This design was run with a modified .lib file in place of the original IHP SG13G2 PDK's. Gate delays, capacitances and power were changed (see the excerpt below), so these are not the results of the original IHP SG13G2. The PDK's .lef, .gds and wire RC files are unchanged.

[src/rtl/fram_arb_pkg.sv]
// Shared definitions for the FRAM command/data arbiter: FSM states, default
// timing limits and fixed requester slots.
package fram_arb_pkg;

    typedef enum logic [1:0] {
        IDLE,
        GRANT,
        ACK,
        BUSY
    } arb_state_t;

    localparam int unsigned DEF_TMO_CYC = 50000;
    localparam int unsigned DEF_ACK_CYC = 8;
    localparam int unsigned IDX_W       = 2;

    localparam logic [IDX_W-1:0] AREA2 = 2'd0;
    localparam logic [IDX_W-1:0] AREA3 = 2'd1;
    localparam logic [IDX_W-1:0] SPARE = 2'd2;

    // Successor of idx in a ring of n requesters.
    function automatic logic [IDX_W-1:0] next_idx(input logic [IDX_W-1:0] idx,
                                                  input int unsigned n);
        if (32'(idx) + 32'd1 >= n)
            return '0;
        else
            return idx + IDX_W'(1);
    endfunction

endpackage

[src/rtl/fram_rr_pick.sv]
// Combinational round-robin pick: first active request at or after ptr,
// wrapping around the requester ring.
module fram_rr_pick
    import fram_arb_pkg::*;
#(
    parameter int unsigned NUM_REQ = 3
) (
    input  logic [NUM_REQ-1:0] req,
    input  logic [IDX_W-1:0]   ptr,
    output logic [NUM_REQ-1:0] onehot,
    output logic [IDX_W-1:0]   idx,
    output logic               valid
);

    logic [IDX_W-1:0] j;

    always_comb begin
        onehot = '0;
        idx    = '0;
        valid  = 1'b0;
        j      = '0;
        for (int unsigned k = 0; k < NUM_REQ; k++) begin
            j = IDX_W'((32'(ptr) + k) % NUM_REQ);
            if (!valid && req[j]) begin
                valid     = 1'b1;
                onehot[j] = 1'b1;
                idx       = j;
            end
        end
    end

endmodule

[src/rtl/fram_arbiter.sv]
// Arbitrates the FRAM controller interface among NUM_REQ scan engines with a
// registered one-hot grant, round-robin fairness and a per-grant watchdog.
module fram_arbiter
    import fram_arb_pkg::*;
#(
    parameter int unsigned NUM_REQ = 3,
    parameter int unsigned TMO_CYC = DEF_TMO_CYC,
    parameter int unsigned ACK_CYC = DEF_ACK_CYC
) (
    input  logic                   clk,
    input  logic                   rst,
    input  logic [NUM_REQ-1:0]     im_req,
    output logic [NUM_REQ-1:0]     om_gnt,
    input  logic [NUM_REQ-1:0]     im_rden,
    input  logic [NUM_REQ-1:0]     im_wren,
    input  logic [16*NUM_REQ-1:0]  im_addr,
    input  logic [16*NUM_REQ-1:0]  im_len,
    input  logic [NUM_REQ-1:0]     im_wr_dv,
    input  logic [8*NUM_REQ-1:0]   im_wdata,
    output logic [NUM_REQ-1:0]     om_rd_dv,
    output logic [7:0]             om_rdata,
    output logic                   o_fram_rden,
    output logic                   o_fram_wren,
    output logic                   o_fram_wr_dv,
    output logic [15:0]            om_fram_addr,
    output logic [15:0]            om_fram_wr_len,
    output logic [7:0]             o_fram_wdata,
    input  logic                   i_fram_rdy,
    input  logic                   i_fram_rd_dv,
    input  logic [7:0]             im_fram_rdata,
    output logic                   o_error,
    output logic [1:0]             om_err_src
);

    arb_state_t        state;
    logic [IDX_W-1:0]  ptr;
    logic [IDX_W-1:0]  winner;
    logic [15:0]       wdog;
    logic [15:0]       ack_cnt;

    logic [NUM_REQ-1:0] pick_onehot;
    logic [IDX_W-1:0]   pick_idx;
    logic               pick_valid;
    logic               rden_any;
    logic               wren_any;
    logic               cmd;
    logic               req_held;
    logic               tmo;
    logic               ack_tmo;
    logic [IDX_W-1:0]   rel_ptr;

    fram_rr_pick #(.NUM_REQ(NUM_REQ)) u_pick (
        .req    (im_req),
        .ptr    (ptr),
        .onehot (pick_onehot),
        .idx    (pick_idx),
        .valid  (pick_valid)
    );

    // AND-OR mux keyed by the registered grant: zero grant gives all-zero outputs.
    always_comb begin
        rden_any       = 1'b0;
        wren_any       = 1'b0;
        o_fram_wr_dv   = 1'b0;
        om_fram_addr   = '0;
        om_fram_wr_len = '0;
        o_fram_wdata   = '0;
        for (int unsigned k = 0; k < NUM_REQ; k++) begin
            rden_any       = rden_any     | (im_rden[k]  & om_gnt[k]);
            wren_any       = wren_any     | (im_wren[k]  & om_gnt[k]);
            o_fram_wr_dv   = o_fram_wr_dv | (im_wr_dv[k] & om_gnt[k]);
            om_fram_addr   = om_fram_addr   | (im_addr[16*k +: 16]  & {16{om_gnt[k]}});
            om_fram_wr_len = om_fram_wr_len | (im_len[16*k +: 16]   & {16{om_gnt[k]}});
            o_fram_wdata   = o_fram_wdata   | (im_wdata[8*k +: 8]   & {8{om_gnt[k]}});
        end
    end

    assign o_fram_rden = rden_any;
    assign o_fram_wren = wren_any & ~rden_any;
    assign om_rd_dv    = i_fram_rd_dv ? om_gnt : '0;
    assign om_rdata    = im_fram_rdata;

    assign cmd      = rden_any | wren_any;
    assign req_held = |(im_req & om_gnt);
    assign tmo      = (wdog == 16'(TMO_CYC - 1));
    assign ack_tmo  = (ack_cnt == 16'(ACK_CYC - 1));
    assign rel_ptr  = next_idx(winner, NUM_REQ);

    always_ff @(posedge clk) begin
        if (rst) begin
            state      <= IDLE;
            om_gnt     <= '0;
            ptr        <= '0;
            winner     <= '0;
            wdog       <= '0;
            ack_cnt    <= '0;
            o_error    <= 1'b0;
            om_err_src <= '0;
        end else begin
            o_error <= 1'b0;
            if (state != IDLE)
                wdog <= wdog + 16'd1;

            case (state)
                IDLE: begin
                    if (pick_valid && i_fram_rdy) begin
                        om_gnt <= pick_onehot;
                        winner <= pick_idx;
                        wdog   <= '0;
                        state  <= GRANT;
                    end
                end
                GRANT: begin
                    if (cmd) begin
                        ack_cnt <= '0;
                        state   <= ACK;
                    end else if (!req_held) begin
                        om_gnt <= '0;
                        ptr    <= rel_ptr;
                        state  <= IDLE;
                    end
                end
                ACK: begin
                    if (!i_fram_rdy) begin
                        state <= BUSY;
                    end else if (ack_tmo) begin
                        o_error    <= 1'b1;
                        om_err_src <= winner;
                        om_gnt     <= '0;
                        ptr        <= rel_ptr;
                        state      <= IDLE;
                    end else begin
                        ack_cnt <= ack_cnt + 16'd1;
                    end
                end
                BUSY: begin
                    if (i_fram_rdy) begin
                        om_gnt <= '0;
                        ptr    <= rel_ptr;
                        state  <= IDLE;
                    end
                end
                default: state <= IDLE;
            endcase

            // Watchdog overrides whatever the state decided this cycle.
            if (state != IDLE && tmo) begin
                o_error    <= 1'b1;
                om_err_src <= winner;
                om_gnt     <= '0;
                ptr        <= rel_ptr;
                state      <= IDLE;
            end
        end
    end

endmodule

[config.mk]
export PLATFORM = ihp-sg13g2
export DESIGN_NAME = fram_arbiter
export DESIGN_NICKNAME = d
export VERILOG_FILES = /design/src/rtl/fram_arb_pkg.sv /design/src/rtl/fram_rr_pick.sv /design/src/rtl/fram_arbiter.sv
export SDC_FILE = /design/constraint.sdc
export NUM_CORES = 1
export LEC_CHECK = 0
export ABC_AREA = 1
export BUFFER_PORTS_ARGS = -buffer_cell sg13g2_buf_4
export CAP_MARGIN = 20
export CORE_ASPECT_RATIO = 1.1
export CORE_MARGIN = 20
export CORE_UTILIZATION = 47
export CTS_CLUSTER_DIAMETER = 50
export DETAILED_ROUTE_END_ITERATION = 7
export GPL_TIMING_DRIVEN = 0
export LIB_FILES = /design/modified/sg13g2_stdcell_typ_1p20V_25C.lib
export PLACE_DENSITY = 0.92
export SLEW_MARGIN = 20
export SYNTH_ARGS = -nofsm -noshare
export SYNTH_HDL_FRONTEND = slang
export SYNTH_SLANG_ARGS = --single-unit
[constraint.sdc]
create_clock -name clk -period 4.9 [get_ports clk]
set_clock_uncertainty 0.15 [all_clocks]
set_input_delay 0 -clock clk [delete_from_list [all_inputs] [get_ports clk]]
set_output_delay 0 -clock clk [all_outputs]
set_load 0.005 [all_outputs]
[ihp-sg13g2_excerpts/config.mk]
# Excerpt of ihp-sg13g2/config.mk
# A value set with ?= is a default, which the design's own settings replace.
export DONT_USE_CELLS += \
sg13g2_lgcp_1 \
sg13g2_sighold \
sg13g2_slgcp_1 \
sg13g2_dfrbp_2
export CORE_MARGIN ?= 17.5
export PLACE_DENSITY ?= 0.65
export MIN_ROUTING_LAYER    ?= Metal2
export MAX_ROUTING_LAYER    ?= Metal5
[ihp-sg13g2_excerpts/tech.lef]
# Excerpt of ihp-sg13g2/lef/sg13g2_tech.lef
LAYER Metal1
  TYPE ROUTING ;
  DIRECTION HORIZONTAL ;
  PITCH 0.42 ;
  WIDTH 0.16 ;
END Metal1
LAYER Metal2
  TYPE ROUTING ;
  DIRECTION VERTICAL ;
  PITCH 0.48 ;
  WIDTH 0.20 ;
END Metal2
LAYER Metal3
  TYPE ROUTING ;
  DIRECTION HORIZONTAL ;
  PITCH 0.42 ;
  WIDTH 0.20 ;
END Metal3
LAYER Metal4
  TYPE ROUTING ;
  DIRECTION VERTICAL ;
  PITCH 0.48 ;
  WIDTH 0.20 ;
END Metal4
LAYER Metal5
  TYPE ROUTING ;
  DIRECTION HORIZONTAL ;
  PITCH 0.42 ;
  WIDTH 0.20 ;
END Metal5
# Excerpt of ihp-sg13g2/lef/sg13g2_stdcell.lef
SITE CoreSite
  CLASS CORE ;
  SIZE 0.48 BY 3.78 ;
END CoreSite
[ihp-sg13g2_excerpts/setRC.tcl]
# Excerpt of ihp-sg13g2/setRC.tcl
# Resistance in kohm and capacitance in pF, per um of wire. Final timing uses extracted values instead.
set_layer_rc -layer Metal2 -resistance 2.53519E-03 -capacitance 1.69121E-04
set_layer_rc -layer Metal3 -resistance 1.54329E-03 -capacitance 1.82832E-04
set_layer_rc -layer Metal4 -resistance 6.31424E-04 -capacitance 1.66454E-04
set_layer_rc -layer Metal5 -resistance 6.84051E-04 -capacitance 8.57431E-05
set_wire_rc -signal -resistance 2.07259E-03 -capacitance 1.73072E-04
set_wire_rc -clock -resistance 2.48603E-03 -capacitance 1.44812E-04
[ihp-sg13g2_excerpts/modified/cells.lib]
/* modified .lib (not the original values) */
/* Excerpt of the modified library that the flow read. It holds, for a selection of cell families,
   the type with the most total area after synthesis (run 1). Some cells of the worst setup path
   after synthesis (run 1) are included. Delay tables are given for some arcs of that path, cut to
   the rows and columns near its slews and loads. The other tables are samples, cut to their first
   index points. Everything else is left out. */
/* /design/modified/sg13g2_stdcell_typ_1p20V_25C.lib (modified) */
library (sg13g2_stdcell_typ_1p20V_25C) {
  delay_model : table_lookup;
  capacitive_load_unit (1,pf);
  leakage_power_unit : "1pW";
  time_unit : "1ns";
  voltage_unit : "1V";
  input_threshold_pct_fall : 50;
  input_threshold_pct_rise : 50;
  nom_voltage : 1.2;
  output_threshold_pct_fall : 50;
  output_threshold_pct_rise : 50;
  slew_lower_threshold_pct_fall : 20;
  slew_lower_threshold_pct_rise : 20;
  slew_upper_threshold_pct_fall : 80;
  slew_upper_threshold_pct_rise : 80;
  power_lut_template (POWER_7x7ds1) {
    variable_1 : input_transition_time;
    variable_2 : total_output_net_capacitance;
  }
  lu_table_template (TIMING_DELAY_7x7ds1) {
    variable_1 : input_net_transition;
    variable_2 : total_output_net_capacitance;
  }
  power_lut_template (passive_POWER_7x1ds1) {
    variable_1 : input_transition_time;
  }
  cell (sg13g2_a21oi_1) {
    area : 9.072;
    cell_leakage_power : 312.522;
    pin (Y) {
      direction : "output";
      function : "!((A1*A2)+B1)";
      timing () {
        related_pin : "A1";
        timing_sense : negative_unate;
        timing_type : combinational;
        cell_fall (TIMING_DELAY_7x7ds1) {
          index_1 ("0.0966, 0.174, 0.3294");
          index_2 ("0.001, 0.0234, 0.039");
          values ( \
            "0.096772, 0.248565, 0.339656", \
            "0.122481, 0.300663, 0.396822", \
            "0.158096, 0.38317, 0.495174" \
          );
        }
      }
    }
    pin (A1) {
      direction : "input";
      capacitance : 0.00210974;
    }
    pin (A2) {
      direction : "input";
      capacitance : 0.00213464;
    }
    pin (B1) {
      direction : "input";
      capacitance : 0.0020148;
    }
  }
  cell (sg13g2_and2_1) {
    area : 9.072;
    cell_leakage_power : 286.229;
    pin (X) {
      direction : "output";
      function : "(A*B)";
      timing () {
        related_pin : "A";
        timing_sense : positive_unate;
        timing_type : combinational;
        cell_rise (TIMING_DELAY_7x7ds1) {
          index_1 ("0.0186, 0.0966");
          index_2 ("0.001, 0.0234");
          values ( \
            "0.0948054, 0.193167", \
            "0.140837, 0.24059" \
          );
        }
      }
    }
    pin (A) {
      direction : "input";
      capacitance : 0.00203405;
    }
    pin (B) {
      direction : "input";
      capacitance : 0.0020289;
    }
  }
  cell (sg13g2_buf_1) {
    area : 7.2576;
    cell_leakage_power : 259.245;
    pin (X) {
      direction : "output";
      function : "A";
      timing () {
        related_pin : "A";
        timing_sense : positive_unate;
        timing_type : combinational;
        cell_rise (TIMING_DELAY_7x7ds1) {
          index_1 ("0.0186, 0.0966");
          index_2 ("0.001, 0.0234");
          values ( \
            "0.0675932, 0.156828", \
            "0.112845, 0.20295" \
          );
        }
      }
    }
    pin (A) {
      direction : "input";
      capacitance : 0.00205968;
    }
  }
  cell (sg13g2_dfrbpq_1) {
    area : 48.9888;
    cell_leakage_power : 1235.45;
    pin (Q) {
      direction : "output";
      function : "IQ";
      timing () {
        related_pin : "CLK";
        timing_sense : non_unate;
        timing_type : rising_edge;
        cell_rise (TIMING_DELAY_7x7ds1) {
          index_1 ("0.0186, 0.0966");
          index_2 ("0.001, 0.0234");
          values ( \
            "0.17038, 0.241496", \
            "0.211332, 0.283075" \
          );
        }
      }
    }
    pin (CLK) {
      direction : "input";
      capacitance : 0.00235423;
      internal_power () {
        rise_power (passive_POWER_7x1ds1) {
          index_1 ("0.0186, 0.0966, 0.174");
          values ( \
            "0.0153551, 0.0148181, 0.0148548" \
          );
        }
      }
    }
    pin (D) {
      direction : "input";
      capacitance : 0.00120668;
    }
    pin (RESET_B) {
      direction : "input";
      capacitance : 0.00432366;
    }
    ff (IQ,IQN) {
      clear : "RESET_B'";
      clocked_on : "CLK";
      next_state : "D";
    }
  }
  cell (sg13g2_inv_1) {
    area : 5.4432;
    cell_leakage_power : 88.8345;
    pin (Y) {
      direction : "output";
      function : "!(A)";
      timing () {
        related_pin : "A";
        timing_sense : negative_unate;
        timing_type : combinational;
        cell_rise (TIMING_DELAY_7x7ds1) {
          index_1 ("0.0186, 0.0966, 0.174");
          index_2 ("0.001, 0.0234, 0.039");
          values ( \
            "0.0271454, 0.112064, 0.169141", \
            "0.0525801, 0.16814, 0.227491", \
            "0.0652863, 0.21256, 0.278833" \
          );
        }
      }
    }
    pin (A) {
      direction : "input";
      capacitance : 0.0029248;
    }
  }
  cell (sg13g2_nand2_1) {
    area : 7.2576;
    cell_leakage_power : 139.742;
    pin (Y) {
      direction : "output";
      function : "!(A*B)";
      internal_power () {
        related_pin : "B";
        rise_power (POWER_7x7ds1) {
          index_1 ("0.0186, 0.0966");
          index_2 ("0.001, 0.0234, 0.039");
          values ( \
            "0.00260868, 0.00280599, 0.00277299", \
            "0.00240467, 0.00262394, 0.00263089" \
          );
        }
      }
    }
    pin (A) {
      direction : "input";
      capacitance : 0.00230874;
    }
    pin (B) {
      direction : "input";
      capacitance : 0.0023825;
    }
  }
  cell (sg13g2_nand3_1) {
    area : 9.072;
    pin (Y) {
      direction : "output";
      function : "!(A*B*C)";
      timing () {
        related_pin : "A";
        timing_sense : negative_unate;
        timing_type : combinational;
        cell_fall (TIMING_DELAY_7x7ds1) {
          index_1 ("0.0966, 0.174");
          index_2 ("0.001, 0.0234");
          values ( \
            "0.133288, 0.416796", \
            "0.164416, 0.484472" \
          );
        }
      }
    }
    pin (A) {
      direction : "input";
      capacitance : 0.00230382;
    }
    pin (B) {
      direction : "input";
      capacitance : 0.00240759;
    }
    pin (C) {
      direction : "input";
      capacitance : 0.00238334;
    }
  }
  cell (sg13g2_nor2_1) {
    area : 7.2576;
    cell_leakage_power : 120.239;
    pin (Y) {
      direction : "output";
      function : "!(A+B)";
      internal_power () {
        related_pin : "B";
        rise_power (POWER_7x7ds1) {
          index_1 ("0.0186, 0.0966, 0.174");
          index_2 ("0.001, 0.0234");
          values ( \
            "0.0035426, 0.00420521", \
            "0.0034103, 0.0038035", \
            "0.00365468, 0.00376842" \
          );
        }
      }
    }
    pin (A) {
      direction : "input";
      capacitance : 0.00249336;
    }
    pin (B) {
      direction : "input";
      capacitance : 0.00239363;
    }
  }
  cell (sg13g2_nor3_2) {
    area : 16.3296;
    pin (Y) {
      direction : "output";
      function : "!(A+B+C)";
      timing () {
        related_pin : "C";
        timing_sense : negative_unate;
        timing_type : combinational;
        cell_rise (TIMING_DELAY_7x7ds1) {
          index_1 ("0.174, 0.3294");
          index_2 ("0.001, 0.0468");
          values ( \
            "0.13239, 0.495248", \
            "0.163353, 0.589037" \
          );
        }
      }
    }
    pin (A) {
      direction : "input";
      capacitance : 0.00472295;
    }
    pin (B) {
      direction : "input";
      capacitance : 0.00471648;
    }
    pin (C) {
      direction : "input";
      capacitance : 0.00456892;
    }
  }
  cell (sg13g2_o21ai_1) {
    area : 9.072;
    cell_leakage_power : 260.878;
    pin (Y) {
      direction : "output";
      function : "!((A1+A2)*B1)";
      timing () {
        related_pin : "A1";
        timing_sense : negative_unate;
        timing_type : combinational;
        cell_rise (TIMING_DELAY_7x7ds1) {
          index_1 ("0.0186, 0.0966");
          index_2 ("0.001, 0.0234, 0.039");
          values ( \
            "0.098257, 0.328732, 0.486546", \
            "0.140162, 0.376367, 0.534598" \
          );
        }
      }
    }
    pin (A1) {
      direction : "input";
      capacitance : 0.00279839;
    }
    pin (A2) {
      direction : "input";
      capacitance : 0.0027727;
    }
    pin (B1) {
      direction : "input";
      capacitance : 0.00266399;
    }
  }
  cell (sg13g2_tiehi) {
    area : 7.2576;
    cell_leakage_power : 140.52;
    pin (L_HI) {
      direction : "output";
      function : "1";
    }
  }
}
The following results are with the modified .lib, not the original.
After elaboration in Yosys (flattened, before gate mapping)

Cells that the tools add are included.

Flip-flop bits (word level): 44
Input port bits: 144
Output and inout port bits: 60
Word-level logic and storage cells: 163

Add/subtract/negate cells: 6
Div/mod/pow operators: 3
$lt $le $gt $ge: 7
Equality and inequality tests: 20
Multiplexer cells: 59
Bitwise operators: 36
Reduce and logical (&&, ||, !) cells: 24

Operators by type and width:

| kind                  | count |
|---|---|
| $and 16x16->16        | 6 |
| $mux 16               | 6 |
| $mod 32x2->32 const B | 2 |
| $or 16x16->16         | 4 |
| $mux 2                | 20 |
| $add 16x1->16 const B | 2 |
| $mod 2x2->32 const B  | 1 |
| $pmux 16 s2           | 1 |
| $mux 3                | 10 |
| $and 8x8->8           | 3 |
| $ne 3x3->1 const B    | 7 |
| $eq 16x16->1 const B  | 1 |
| $eq 16x3->1 const B   | 1 |
| $ne 2x2->1 const B    | 8 |
| $or 8x8->8            | 2 |
| $mux 1                | 13 |
| $pmux 3 s4            | 1 |
| $reduce_and 6->1      | 2 |
| $and 1x1->1           | 10 |
| $reduce_bool 2->1     | 5 |
| $lt 2x3->1 const B    | 3 |
| $pmux 2 s4            | 1 |
| $reduce_and 4->1      | 2 |
| $logic_and 1x1->1     | 7 |
| other kinds (21)      | 37 |

Longest topological paths before layout

Gate-level depths: netlist (run 1).

Depth in word-level cells: 13
Gate-level depth with buffers: 13
Gate-level depth less buffers: 12

Modules after synthesis

A second synthesis (run 1) with hierarchy kept.

Cell total of the unflattened synthesis: 516
Area, all modules: 5,922.0 sq um

By module, submodules not included:

| module       | times used | cells each | area each (sq um) | seq. area each (sq um) |
|---|---|---|---|---|
| fram_arbiter | 1          | 471        | 5,562.8           | 2,155.5 |
| fram_rr_pick | 1          | 45         | 359.3             | 0.0 |

Worst setup path before layout (run 1)

OpenSTA, ideal clock, no wires.

Path kind: register to register
Start point: register wdog[0]
End point: register wdog[15]
Setup time: 154 ps
Data arrival time: 1,969 ps
Data required time: 4,596 ps
Slack: 2,627 ps
Cell stages (with the launch flop): 11
Path buffers: 0
Period minus slack after synthesis: 2,273 ps
Path through: dfrbpq_1 nand2_2 nor2_1 nand3_1 nor3_2 nand3_1 nor3_2 nand3_1 nor3_2 a21oi_1 nor3_1

Longest elaborated chain between the ends: 4

Ends and longest elaborated chain:

| item                     | line                | RTL |
|---|---|---|
| start: declaration       | fram_arbiter.sv:38  | `logic [15:0] wdog;` |
| start signal: assignment | fram_arbiter.sv:102 | `wdog <= wdog + 16'd1;` |
| $add 16x1->16 (*)        | fram_arbiter.sv:102 |  |
| $mux 16 (*)              | fram_arbiter.sv:101 | `if (state != IDLE)` |
| $mux 16                  | fram_arbiter.sv:106 | `if (pick_valid && i_fram_rdy) begin` |
| $mux 16 (*)              | fram_arbiter.sv:104 | `case (state)` |

Mark *: on every way between the ends. The rest lies on a longest branch, timed or not.
A chain may end at the register's enable or synchronous reset.

Worst setup path in the final report (run 1)

Start point: register om_gnt[2]
End point: register ack_cnt[8]

Longest elaborated chain between the ends: 5
Elaborated cells between the ends (all ways): 7
Those cells by class: eq/ne (1); bitwise (5); reduce/logical (1)

Ends and longest elaborated chain:

| item                                  | line                                   | RTL |
|---|---|---|
| start: declaration                    | fram_arbiter.sv:13                     | `output logic [NUM_REQ-1:0] om_gnt,` |
| start signal: assignment              | fram_arbiter.sv:107                    | `om_gnt <= pick_onehot;` |
| $and 1x1->1, on equally long branches | fram_arbiter.sv:69, fram_arbiter.sv:70 |  |
| $or 1x1->1, on equally long branches  | fram_arbiter.sv:69, fram_arbiter.sv:70 |  |
| $or 1x1->1 (*)                        | fram_arbiter.sv:83                     | `assign cmd = rden_any \| wren_any;` |
| $ne 2x2->1 (no source line) (*)       | -                                      |  |
| $reduce_and 4->1 (no source line) (*) | -                                      |  |
| end signal: assignment                | fram_arbiter.sv:133                    | `ack_cnt <= ack_cnt + 16'd1;` |
| end: declaration                      | fram_arbiter.sv:39                     | `logic [15:0] ack_cnt;` |

Marks and branches as above.

Cells and area after synthesis (run 1), for the excerpt's cell types

Cells by type:

| cell type                     | count | area of all instances (sq um) |
|---|---|---|
| dfrbpq_1                      | 44    | 2,155.5 |
| nand2_1                       | 143   | 1,037.8 |
| nand3_1                       | 55    | 499.0 |
| nor2_1                        | 56    | 406.4 |
| a21oi_1                       | 32    | 290.3 |
| inv_1                         | 44    | 239.5 |
| buf_1                         | 25    | 181.4 |
| nor3_2                        | 8     | 130.6 |
| o21ai_1                       | 6     | 54.4 |
| and2_1                        | 5     | 45.4 |
| tiehi                         | 1     | 7.3 |
| types not in the excerpt (13) | 76    | 823.4 |
| total                         | 495   | 5,871.1 |

Cell delays on the worst setup path before layout (run 1)

OpenSTA, ideal clock, no wires.

Path kind: register to register
Clock arrival at the launching flip-flop: 0.0000 ns

Arc by arc:

| cell type | arc      | edge in and out | input transition (ns) | load capacitance (pF) | arc delay (ns) |
|---|---|---|---|---|---|
| dfrbpq_1  | CLK -> Q | rise -> rise    | 0.0000                | 0.0118                | 0.1950 |
| nand2_2   | B -> Y   | rise -> fall    | 0.0641                | 0.0090                | 0.1268 |
| nor2_1    | B -> Y   | fall -> rise    | 0.0860                | 0.0048                | 0.1255 |
| nand3_1   | A -> Y   | rise -> fall    | 0.1107                | 0.0067                | 0.2125 |
| nor3_2    | C -> Y   | fall -> rise    | 0.1778                | 0.0069                | 0.1798 |
| nand3_1   | A -> Y   | rise -> fall    | 0.1618                | 0.0068                | 0.2404 |
| nor3_2    | C -> Y   | fall -> rise    | 0.1953                | 0.0069                | 0.1842 |
| nand3_1   | A -> Y   | rise -> fall    | 0.1656                | 0.0068                | 0.2423 |
| nor3_2    | C -> Y   | fall -> rise    | 0.1965                | 0.0066                | 0.1826 |
| a21oi_1   | A1 -> Y  | rise -> fall    | 0.1636                | 0.0025                | 0.1306 |
| nor3_1    | B -> Y   | fall -> rise    | 0.0857                | 0.0012                | 0.1497 |

Data arrival time: 1.9694 ns
Data required time: 4.5961 ns
Slack: 2.6267 ns

The following results are with the modified .lib, not the original.
==> results of run 1 <==
[logic make-up after synthesis]
kind of cell | after synthesis | synth area share
DFF | 44 | 0.367
AOI/OAI and AO/OA | 51 | 0.0859
buffers and inverters | 72 | 0.0837
other | 1 | 0.00124
and+or+nand+nor | 327 | 0.462
[placed cells by master, fill, tap and decap left out, drive strengths merged]
cell type,n
a21oi,32
a221oi,5
a22oi,8
and2,5
and3,3
buf,256
dfrbpq,44
dlygate4sd3,2
inv,44
nand2,144
nand2b,1
nand3,55
nand3b,1
nand4,3
nor2,58
nor2b,11
nor3,39
nor4,7
o21ai,6
tiehi,44
[per-stage QoR]
stage	util	area [sq um]	std cells	power [mW]	setup slack, ns
after floorplan	-	6180	538	0.966	2.63
after global placement	0.748	9000	732	1.22	2.32
after detailed placement	0.761	9150	753	1.26	1.70
after CTS	0.777	9350	768	1.41	1.65
after global routing	0.777	9350	768	1.47	1.29
final	0.777	9350	768	1.41	1.60
[routing by layer]
| layer | global-route usage | vias up |
|---|---|---|
| Metal1 | - | 2162 |
| Metal4 | 0 | 0 |
| Metal2 | 0.294 | 1890 |
| Metal5 | 0 | - |
| Metal3 | 0.181 | 172 |
[final timing paths]
check	depth (start not counted)	to	start	slack (ns)
max	15	ack_cnt[8]$_SDFFE_PP0P_	om_gnt[2]$_SDFFE_PP0P_	1.60
min	2	om_rdata[2]	im_fram_rdata[2]	0.02
max reg2reg	15	ack_cnt[8]$_SDFFE_PP0P_	om_gnt[2]$_SDFFE_PP0P_	1.60
min reg2reg	1	ack_cnt[9]$_SDFFE_PP0P_	ack_cnt[9]$_SDFFE_PP0P_	0.24
[final cells by class]
cell class                      instances  area [sq um]  area share
Buffer                                 28           252      0.0270
Clock buffer                           13           167      0.0179
Inverter                               44           240      0.0256
Multi-Input combinational cell        378          3220       0.344
Sequential cell                        44          2160       0.231
Tie cell                               44           319      0.0341
Timing Repair Buffer                  217          3000       0.321
[worst max-delay path: cells and delay by family, from the launching register on]
family,cells,cell delay [ns]
buffers and inverters,5,0.85
flip-flops,1,0.24
AND/OR/NAND/NOR,10,1.91
[where the power goes]
group	switching [mW]	total (mW)	internal, mW
Clock	0.0716	0.160	0.0881
Sequential	0.0138	0.737	0.724
Combinational	0.233	0.517	0.284
[registers in the layout, summed over array words and instances, names as in the netlist]
name / flops
ack_cnt: 16
wdog: 16
om_gnt: 3
om_err_src: 2
ptr: 2
state: 2
winner: 2
o_error: 1
[timing repair]
item / in CTS / in global routing
setup buffers: 0 / 0
hold buffers: 2 / 0
hold endpoints to repair: 4 / 0
==> results.sh, run 1 <==
export IMPL_vias_per_cell=5.50
export IMPL_max_cap_viol_count=0
export IMPL_cts_sink_count=44
export IMPL_clockBufferDepth=2
export IMPL_power_density_mw_per_mm2=151
export IMPL_dr_pass1_iters=4
export IMPL_avgRoutedWirePerCell_microns=25.8
export IMPL_track_usage=0.115
export IMPL_drive_gt1_frac=0.289
export IMPL_cts_tree="done"
export IMPL_antenna_left=0
export IMPL_fmax_mhz=303
export IMPL_relSlewSlack=0.798
export IMPL_power_leakage_nw=551
export IMPL_dieWidth_microns=147
export IMPL_dp_hpwl_microns=17700
export IMPL_path_max_fanout=8
export IMPL_antenna_cells=0
export IMPL_finalSetupTns_ns=0
export IMPL_yosysWarnings=1
export IMPL_drc_errors=0
export IMPL_finalCritPeriodShare=0.673
export IMPL_portBuffers=194
export IMPL_yosysMostFrequentCell="nand2_1"
export IMPL_die_h_microns=157
export IMPL_worstMarginPinSlew_ns=0.506
export IMPL_critPathSlowestCell="nor2_1"
export IMPL_metal3_length_microns=9350
export IMPL_path_class="reg -> reg"
export IMPL_core_area_sq_mm=0.0120
export IMPL_grt_pass1_wl_microns=29100
export IMPL_initial_core_util=0.488
export IMPL_synth_area_sq_mm=0.00587
export IMPL_gp_congestion=0.660
export IMPL_drt_wl_total_microns=19800
export IMPL_synth_avg_cell_area_sq_um=11.9
export IMPL_overflow=0
export IMPL_htreeDepth=3
export IMPL_ir_worst_vdd_v=0.00276
export IMPL_ys_seq_area_frac=0.367
export IMPL_fillCellCount=561
export IMPL_fin_nets=910
export IMPL_top_layer="Metal4"
export IMPL_taps=0
export IMPL_slowest_delay_ns=0.32
export IMPL_finalSetupViolCount=0
export IMPL_cp_arrival_ns=3.31
export IMPL_grt_pass1_vias=3998
export IMPL_synth_common_cells="143 x nand2_1, 56 x nor2_1, 55 x nand3_1"
export IMPL_rsz0062_at_grt="false"
export IMPL_cts_root_buf="buf_4"
export IMPL_status="complete, no violations"
export IMPL_cts_resized=0
export IMPL_metal2_length_microns=9660
export IMPL_yosysUniqueCellTypes=24
export IMPL_synth_top_area_share=0.367
export IMPL_drv_fanout=0
export IMPL_worstSkewPairLatency_ns=0.32
export IMPL_antenna_found_initial=0
export IMPL_io_pins=204
export IMPL_syn_to_final_growth_pct=59.3
export IMPL_grt_max_degree=9
export IMPL_cpMostUsedCell="nor2_1"
export IMPL_clk_pin_slew_worst_paths_ns=0.06
export IMPL_synth_area_leaders="dfrbpq_1 37%, nand2_1 18%, nand3_1 8.5%"
export IMPL_syn_inst=495
export IMPL_start_kind="flip-flop"
export IMPL_path_cells="buf_8 > buf_1 > nand2_1 > nand3_1 > nor2b_1 > nor2_1 > nor2_1 > nor2_2 > buf_1 > inv_1 > nor2_1 > nand2_1 > inv_1 > nor2_1 > nor3_1"
export IMPL_period_minus_slack_ns=3.30
export IMPL_rows=30
export IMPL_hold_viol=0
export IMPL_synth_top_area_cell="dfrbpq_1"
export IMPL_ys_flop_type="dfrbpq_1"
export IMPL_design_die_area_sq_mm=0.0230
export IMPL_holdWs_ns=0.0216
export IMPL_worstPathRequired_ns=4.91
export IMPL_wl_metal4_microns=836
export IMPL_cts_buffers=9
export IMPL_drv_slew=0
export IMPL_synth_seq_cells=44
export IMPL_hold_path_class="in -> out"
export IMPL_endpoint_kind="flip-flop"
export IMPL_num_vias=4224
export IMPL_drt_iter0_markers=256
Power figures use the tool's default switching activity.
==> run 2, diff against run 1 <==
==> constraint.sdc (replaced) <==
create_clock -name clk -period 3.4 [get_ports clk]
set_clock_uncertainty 0.15 [all_clocks]
set_input_delay 0 -clock clk [delete_from_list [all_inputs] [get_ports clk]]
set_output_delay 0 -clock clk [all_outputs]
set_load 0.005 [all_outputs]
The following results are with the modified .lib, not the original.
==> run 2 against run 1 <==
Compared with the run above: via count increased by 0.14%; critical path depth is the same; utilization is 0.091 points higher.
==> results.sh, run 2 (synthesized netlist as in run 1, its figures left out) <==
export IMPL_status="complete, no violations"
export IMPL_hold_viol=0
export IMPL_dr_pass1_iters=4
export IMPL_finalSetupViolCount=0
export IMPL_antenna_cells=0
export IMPL_cpMostUsedCell="nor2_2"
export IMPL_worstMarginPinSlew_ns=0.491
export IMPL_htreeDepth=3
export IMPL_pwr_share_comb=0.366
export IMPL_gp_congestion=0.660
export IMPL_cts_buffers=9
export IMPL_slowest_delay_ns=0.25
export IMPL_drv_fanout=0
export IMPL_fin_nets=910
export IMPL_cts_tree="done"
export IMPL_grt_pass1_vias=3998
export IMPL_dpl_cell_area_sq_mm=0.00915
export IMPL_rows=30
export IMPL_path_max_fanout=8
export IMPL_io_pins=204
export IMPL_drt_wl_total_microns=19900
export IMPL_relSlewSlack=0.804
export IMPL_endpoint_kind="flip-flop"
export IMPL_worstSkewPairLatency_ns=0.32
export IMPL_hold_path_class="in -> out"
export IMPL_final_cell_mix="203 x buf_4, 142 x nand2_1, 55 x nand3_1, 54 x nor2_1, 46 x buf_1"
export IMPL_portBuffers=194
export IMPL_layout_commonest_cell="buf_4"
export IMPL_fillCellCount=558
export IMPL_finalCritPeriodShare=0.898
export IMPL_taps=0
export IMPL_cp_arrival_ns=3.07
export IMPL_clockBufferDepth=2
export IMPL_worstPathRequired_ns=3.41
export IMPL_clk_pin_slew_worst_paths_ns=0.06
export IMPL_power_leakage_nw=551
export IMPL_cts_sink_count=44
export IMPL_num_vias=4230
export IMPL_max_cap_viol_count=0
export IMPL_vias_per_cell=5.51
export IMPL_drive_gt1_frac=0.293
export IMPL_drc_errors=0
export IMPL_clkPwrFrac=0.112
export IMPL_p_total_mw=2.04
export IMPL_design_die_area_sq_mm=0.0230
export IMPL_p_int_mw=1.58
export IMPL_antenna_found_initial=0
export IMPL_grt_max_degree=9
export IMPL_cts_root_buf="buf_4"
export IMPL_holdWs_ns=0.0216
export IMPL_power_density_mw_per_mm2=218
export IMPL_core_area_sq_mm=0.0120
export IMPL_dieWidth_microns=147
export IMPL_avgRoutedWirePerCell_microns=25.8
export IMPL_syn_to_final_growth_pct=59.5
export IMPL_antenna_left=0
export IMPL_drt_iter0_markers=266
export IMPL_track_usage=0.115
export IMPL_path_class="reg -> reg"
export IMPL_p_sw_frac=0.225
export IMPL_critPathSlowestCell="buf_1"
export IMPL_drv_slew=0
export IMPL_ir_worst_vdd_v=0.00397
export IMPL_reg2reg_slack_ns=0.35
export IMPL_fmax_mhz=328
export IMPL_grt_pass1_wl_microns=29100
export IMPL_cp_top_family="simple AND/OR/NAND/NOR gates"
export IMPL_rsz0062_at_grt="false"
export IMPL_reg_largest_list="ack_cnt x16, wdog x16, om_gnt x3"
export IMPL_dp_hpwl_microns=17700
export IMPL_p_switching_mw=0.459
export IMPL_start_kind="flip-flop"
export IMPL_overflow=0
export IMPL_critPathBufInv=5
export IMPL_die_h_microns=157
export IMPL_period_minus_slack_ns=3.05
export IMPL_initial_core_util=0.488
export IMPL_finalSetupTns_ns=0
export IMPL_path_cells="buf_8 > buf_1 > nand2_1 > nand3_1 > nor2b_1 > nor2_2 > nor2_1 > nor2_2 > buf_1 > inv_1 > nor2_2 > nand2_2 > inv_1 > nor2_1 > nor3_1"
export IMPL_p_seq_frac=0.521
export IMPL_fin_area_sq_mm=0.00936
-- run 2: timing repair --
item | CTS | global route
gates resized for setup | 0 | 3
hold buffers | 2 | 0
endpoints found under the hold margin | 4 | 0
setup buffers | 0 | 0
endpoints found under the setup margin | 0 | 3
-- run 2: metal layers --
layer	vias to the layer above	routed length, microns	global-route usage
Metal2	1895	9690	0.294
Metal1	2161	-	-
Metal4	0	824	0
Metal5	-	0	0
Metal3	174	9340	0.181
-- run 2: worst paths after layout --
path / startpoint / to / depth (start not counted)
hold reg to reg: ack_cnt[15]$_SDFFE_PP0P_ / ack_cnt[15]$_SDFFE_PP0P_ / 2
hold / removal: im_fram_rdata[2] / om_rdata[2] / 2
setup / recovery: om_gnt[2]$_SDFFE_PP0P_ / ack_cnt[8]$_SDFFE_PP0P_ / 15
setup reg to reg: om_gnt[2]$_SDFFE_PP0P_ / ack_cnt[8]$_SDFFE_PP0P_ / 15
-- run 2: power groups by stage --
| stage | clock network, mW | registers (mW) | logic [mW] |
|---|---|---|---|
| after floorplan | 0 | 1.07 | 0.318 |
| after global placement | 0 | 1.08 | 0.679 |
| after detailed placement | 0 | 1.08 | 0.734 |
| after CTS | 0.236 | 1.06 | 0.741 |
| after global routing | 0.256 | 1.06 | 0.806 |
| final | 0.229 | 1.06 | 0.747 |
-- run 2: per-stage QoR --
stage / setup slack [ns] / utilization / std cells
after global routing: 0.0896 / 0.778 / 768
after global placement: 0.816 / 0.748 / 732
final: 0.348 / 0.778 / 768
after detailed placement: 0.203 / 0.761 / 753
after floorplan: 1.13 / - / 538
after CTS: 0.151 / 0.777 / 768
-- run 2: cell type report --
| cell class | count | area [sq um] | area share |
|---|---|---|---|
| inverters | 44 | 240 | 0.0256 |
| multi-input cells | 378 | 3230 | 0.345 |
| flip-flops and latches | 44 | 2160 | 0.230 |
| tie cells | 44 | 319 | 0.0341 |
| clock buffers | 13 | 167 | 0.0178 |
| plain buffers | 28 | 252 | 0.0269 |
| repair buffers | 217 | 3000 | 0.321 |
==> run 3, diff against run 2 <==
--- a/config.mk
+++ b/config.mk
@@ -9,13 +9,13 @@
 export BUFFER_PORTS_ARGS = -buffer_cell sg13g2_buf_4
 export CAP_MARGIN = 20
 export CORE_ASPECT_RATIO = 1.1
-export CORE_MARGIN = 20
 export CORE_UTILIZATION = 47
 export CTS_CLUSTER_DIAMETER = 50
 export DETAILED_ROUTE_END_ITERATION = 7
 export GPL_TIMING_DRIVEN = 0
 export LIB_FILES = /design/modified/sg13g2_stdcell_typ_1p20V_25C.lib
 export PLACE_DENSITY = 0.92
+export REMOVE_ABC_BUFFERS = 1
 export SLEW_MARGIN = 20
 export SYNTH_ARGS = -nofsm -noshare
 export SYNTH_HDL_FRONTEND = slang
The following results are with the modified .lib, not the original.
==> run 3 against run 2 <==
Compared with the run above: count of clock-buffer cells in the layout did not move; largest cell class is now multi-input gates; maximum frequency fell by 0.18%; register-to-register slack barely moved; sequential cell count did not move; final area fell by 1.6%; setup slack got worse by 0.0054 ns.
==> results.sh, run 3 (synthesized netlist as in run 1, its figures left out) <==
export IMPL_status="complete, no violations"
export IMPL_r2r_end="ack_cnt[11]$_SDFFE_PP0P_"
export IMPL_drt_iter0_markers=337
export IMPL_avgRoutedWirePerCell_microns=26.0
export IMPL_reg2reg_from="om_gnt[0]$_SDFFE_PP0P_"
export IMPL_slowest_delay_ns=0.24
export IMPL_cts_sink_count=44
export IMPL_hold_viol=0
export IMPL_drv_slew=0
export IMPL_cts_buffers=9
export IMPL_antenna_left=0
export IMPL_cts_root_buf="buf_4"
export IMPL_hp_start="im_req[1]"
export IMPL_cts_setup_buffers=0
export IMPL_dieWidth_microns=142
export IMPL_vias_per_cell=5.39
export IMPL_rr_worst_depth=14
export IMPL_worstPathRequired_ns=3.42
export IMPL_fmax_mhz=327
export IMPL_die_h_microns=152
export IMPL_overflow=0
export IMPL_dr_pass1_iters=5
export IMPL_grt_pass1_vias=3772
export IMPL_taps=0
export IMPL_pre_cts_slack_ns=0.298
export IMPL_path_class="reg -> reg"
export IMPL_gp_congestion=0.575
export IMPL_clockBufferDepth=2
export IMPL_hold_depth=5
export IMPL_cpMostUsedCell="nor2_1"
export IMPL_core_area_sq_mm=0.0120
export IMPL_antenna_found_initial=0
export IMPL_num_vias=4052
export IMPL_finalCritPeriodShare=0.899
export IMPL_path_max_fanout=8
export IMPL_path_cells="buf_1 > buf_2 > nand2_1 > nand3_1 > nor2b_1 > nor2_1 > nor2_1 > nor2_2 > buf_1 > inv_1 > nor2_1 > nand2_1 > nor3_1 > nor3_1"
export IMPL_critPathBufInv=4
export IMPL_drive_gt1_frac=0.283
export IMPL_drc_errors=0
export IMPL_rows=30
export IMPL_final_cell_mix="196 x buf_4, 143 x nand2_1, 56 x nor2_1, 55 x nand3_1"
export IMPL_max_cap_viol_count=0
export IMPL_reg_largest_list="ack_cnt x16, wdog x16, om_gnt x3"
export IMPL_grt_max_degree=9
export IMPL_initial_core_util=0.488
export IMPL_period_minus_slack_ns=3.06
export IMPL_reg2reg_slack_ns=0.34
export IMPL_portBuffers=187
export IMPL_layout_commonest_cell="buf_4"
export IMPL_post_route_worst_setup_slack_ns=0.343
export IMPL_syn_to_final_growth_pct=56.9
export IMPL_critPathSlowestCell="buf_2"
export IMPL_relSlewSlack=0.819
export IMPL_dp_hpwl_microns=16800
export IMPL_power_density_mw_per_mm2=218
export IMPL_start_kind="flip-flop"
export IMPL_fin_nets=894
export IMPL_io_pins=204
export IMPL_clk_pin_slew_worst_paths_ns=0.06
export IMPL_worstMarginPinSlew_ns=0.454
export IMPL_finalSetupViolCount=0
export IMPL_power_leakage_nw=574
export IMPL_grt_pass1_wl_microns=28300
export IMPL_rsz0062_at_grt="false"
export IMPL_finalSetupTns_ns=0
export IMPL_track_usage=0.118
export IMPL_hold_path_class="in -> reg"
export IMPL_antenna_cells=0
export IMPL_ir_worst_vdd_v=0.00280
export IMPL_cp_top_family="simple AND/OR/NAND/NOR gates"
export IMPL_drv_fanout=0
export IMPL_endpoint_kind="flip-flop"
export IMPL_worstSkewPairLatency_ns=0.32
export IMPL_cp_arrival_ns=3.08
export IMPL_drt_wl_total_microns=19500
export IMPL_design_die_area_sq_mm=0.0215
export IMPL_whs_endpoint="om_gnt[1]$_SDFFE_PP0P_"
export IMPL_htreeDepth=3
export IMPL_cts_tree="done"
==> run 3: changes by cell type in the layout (fill, tap and decap cells not counted), sizes merged <==
cell	before	now
buf	256	232
dlygate4sd3	2	10
==> run 3: through the flow <==
stage          area, sq um  hold slack (ns)  power (mW)   util  instances
3_5_place_dp          8880           -0.150        1.78  0.738        729
2_1_floorplan         5930           -0.150        1.37      -        510
6_report              9210           0.0277        2.01  0.766        752
4_1_cts               9210          0.00260        2.01  0.765        752
5_1_grt               9210          0.00277        2.10  0.766        752
3_3_place_gp          8650           -0.150        1.74  0.719        697
==> run 3: area by class of cell <==
| type | count | area (sq um) |
|---|---|---|
| Clock buffer | 13 | 167 |
| Fill cell | 560 | 2820 |
| Inverter | 44 | 240 |
| Multi-Input combinational cell | 378 | 3220 |
| Sequential cell | 44 | 2160 |
| Tie cell | 44 | 319 |
| Timing Repair Buffer | 229 | 3110 |
==> run 3: repair_timing <==
item	in CTS	in global routing
gates resized for setup	0	1
endpoints found under the hold margin	12	0
setup endpoints to repair	0	2
hold buffers	10	0
==> run 3: worst reg2reg max path: cells and delay by family (launching register included) <==
kind                   cells  stage delay [ns]
and+or+nand+nor           10             1.70
buffers and inverters      4             0.84
DFF                        1             0.22
==> run 3: how the worst max path moves through the flow <==
stage	startpoint	to	slack [ns]	cells past startpoint
after CTS	om_gnt[0]$_SDFFE_PP0P_	ack_cnt[11]$_SDFFE_PP0P_	0.28	14
after global placement	om_gnt[2]$_SDFFE_PP0P_	ack_cnt[8]$_SDFFE_PP0P_	0.08	12
after detailed placement	om_gnt[0]$_SDFFE_PP0P_	ack_cnt[11]$_SDFFE_PP0P_	0.30	14
after floorplan	om_gnt[2]$_SDFFE_PP0P_	ack_cnt[8]$_SDFFE_PP0P_	0.88	12
after global routing	om_gnt[2]$_SDFFE_PP0P_	ack_cnt[8]$_SDFFE_PP0P_	0.03	15
final	om_gnt[0]$_SDFFE_PP0P_	ack_cnt[11]$_SDFFE_PP0P_	0.34	14
==> run 3: power breakdown <==
group / internal (mW) / total (mW) / switching (mW)
clock network: 0.127 / 0.231 / 0.103
registers: 1.04 / 1.06 / 0.0168
logic: 0.393 / 0.718 / 0.324
==> run 3: per-layer routing <==
metal / vias up / wire length [microns] / track usage
Metal2: 1777 / 9260 / 0.290
Metal4: 4 / 885 / 0.00230
Metal3: 145 / 9350 / 0.191
Metal5: - / 52 / 0
Metal1: 2126 / - / -
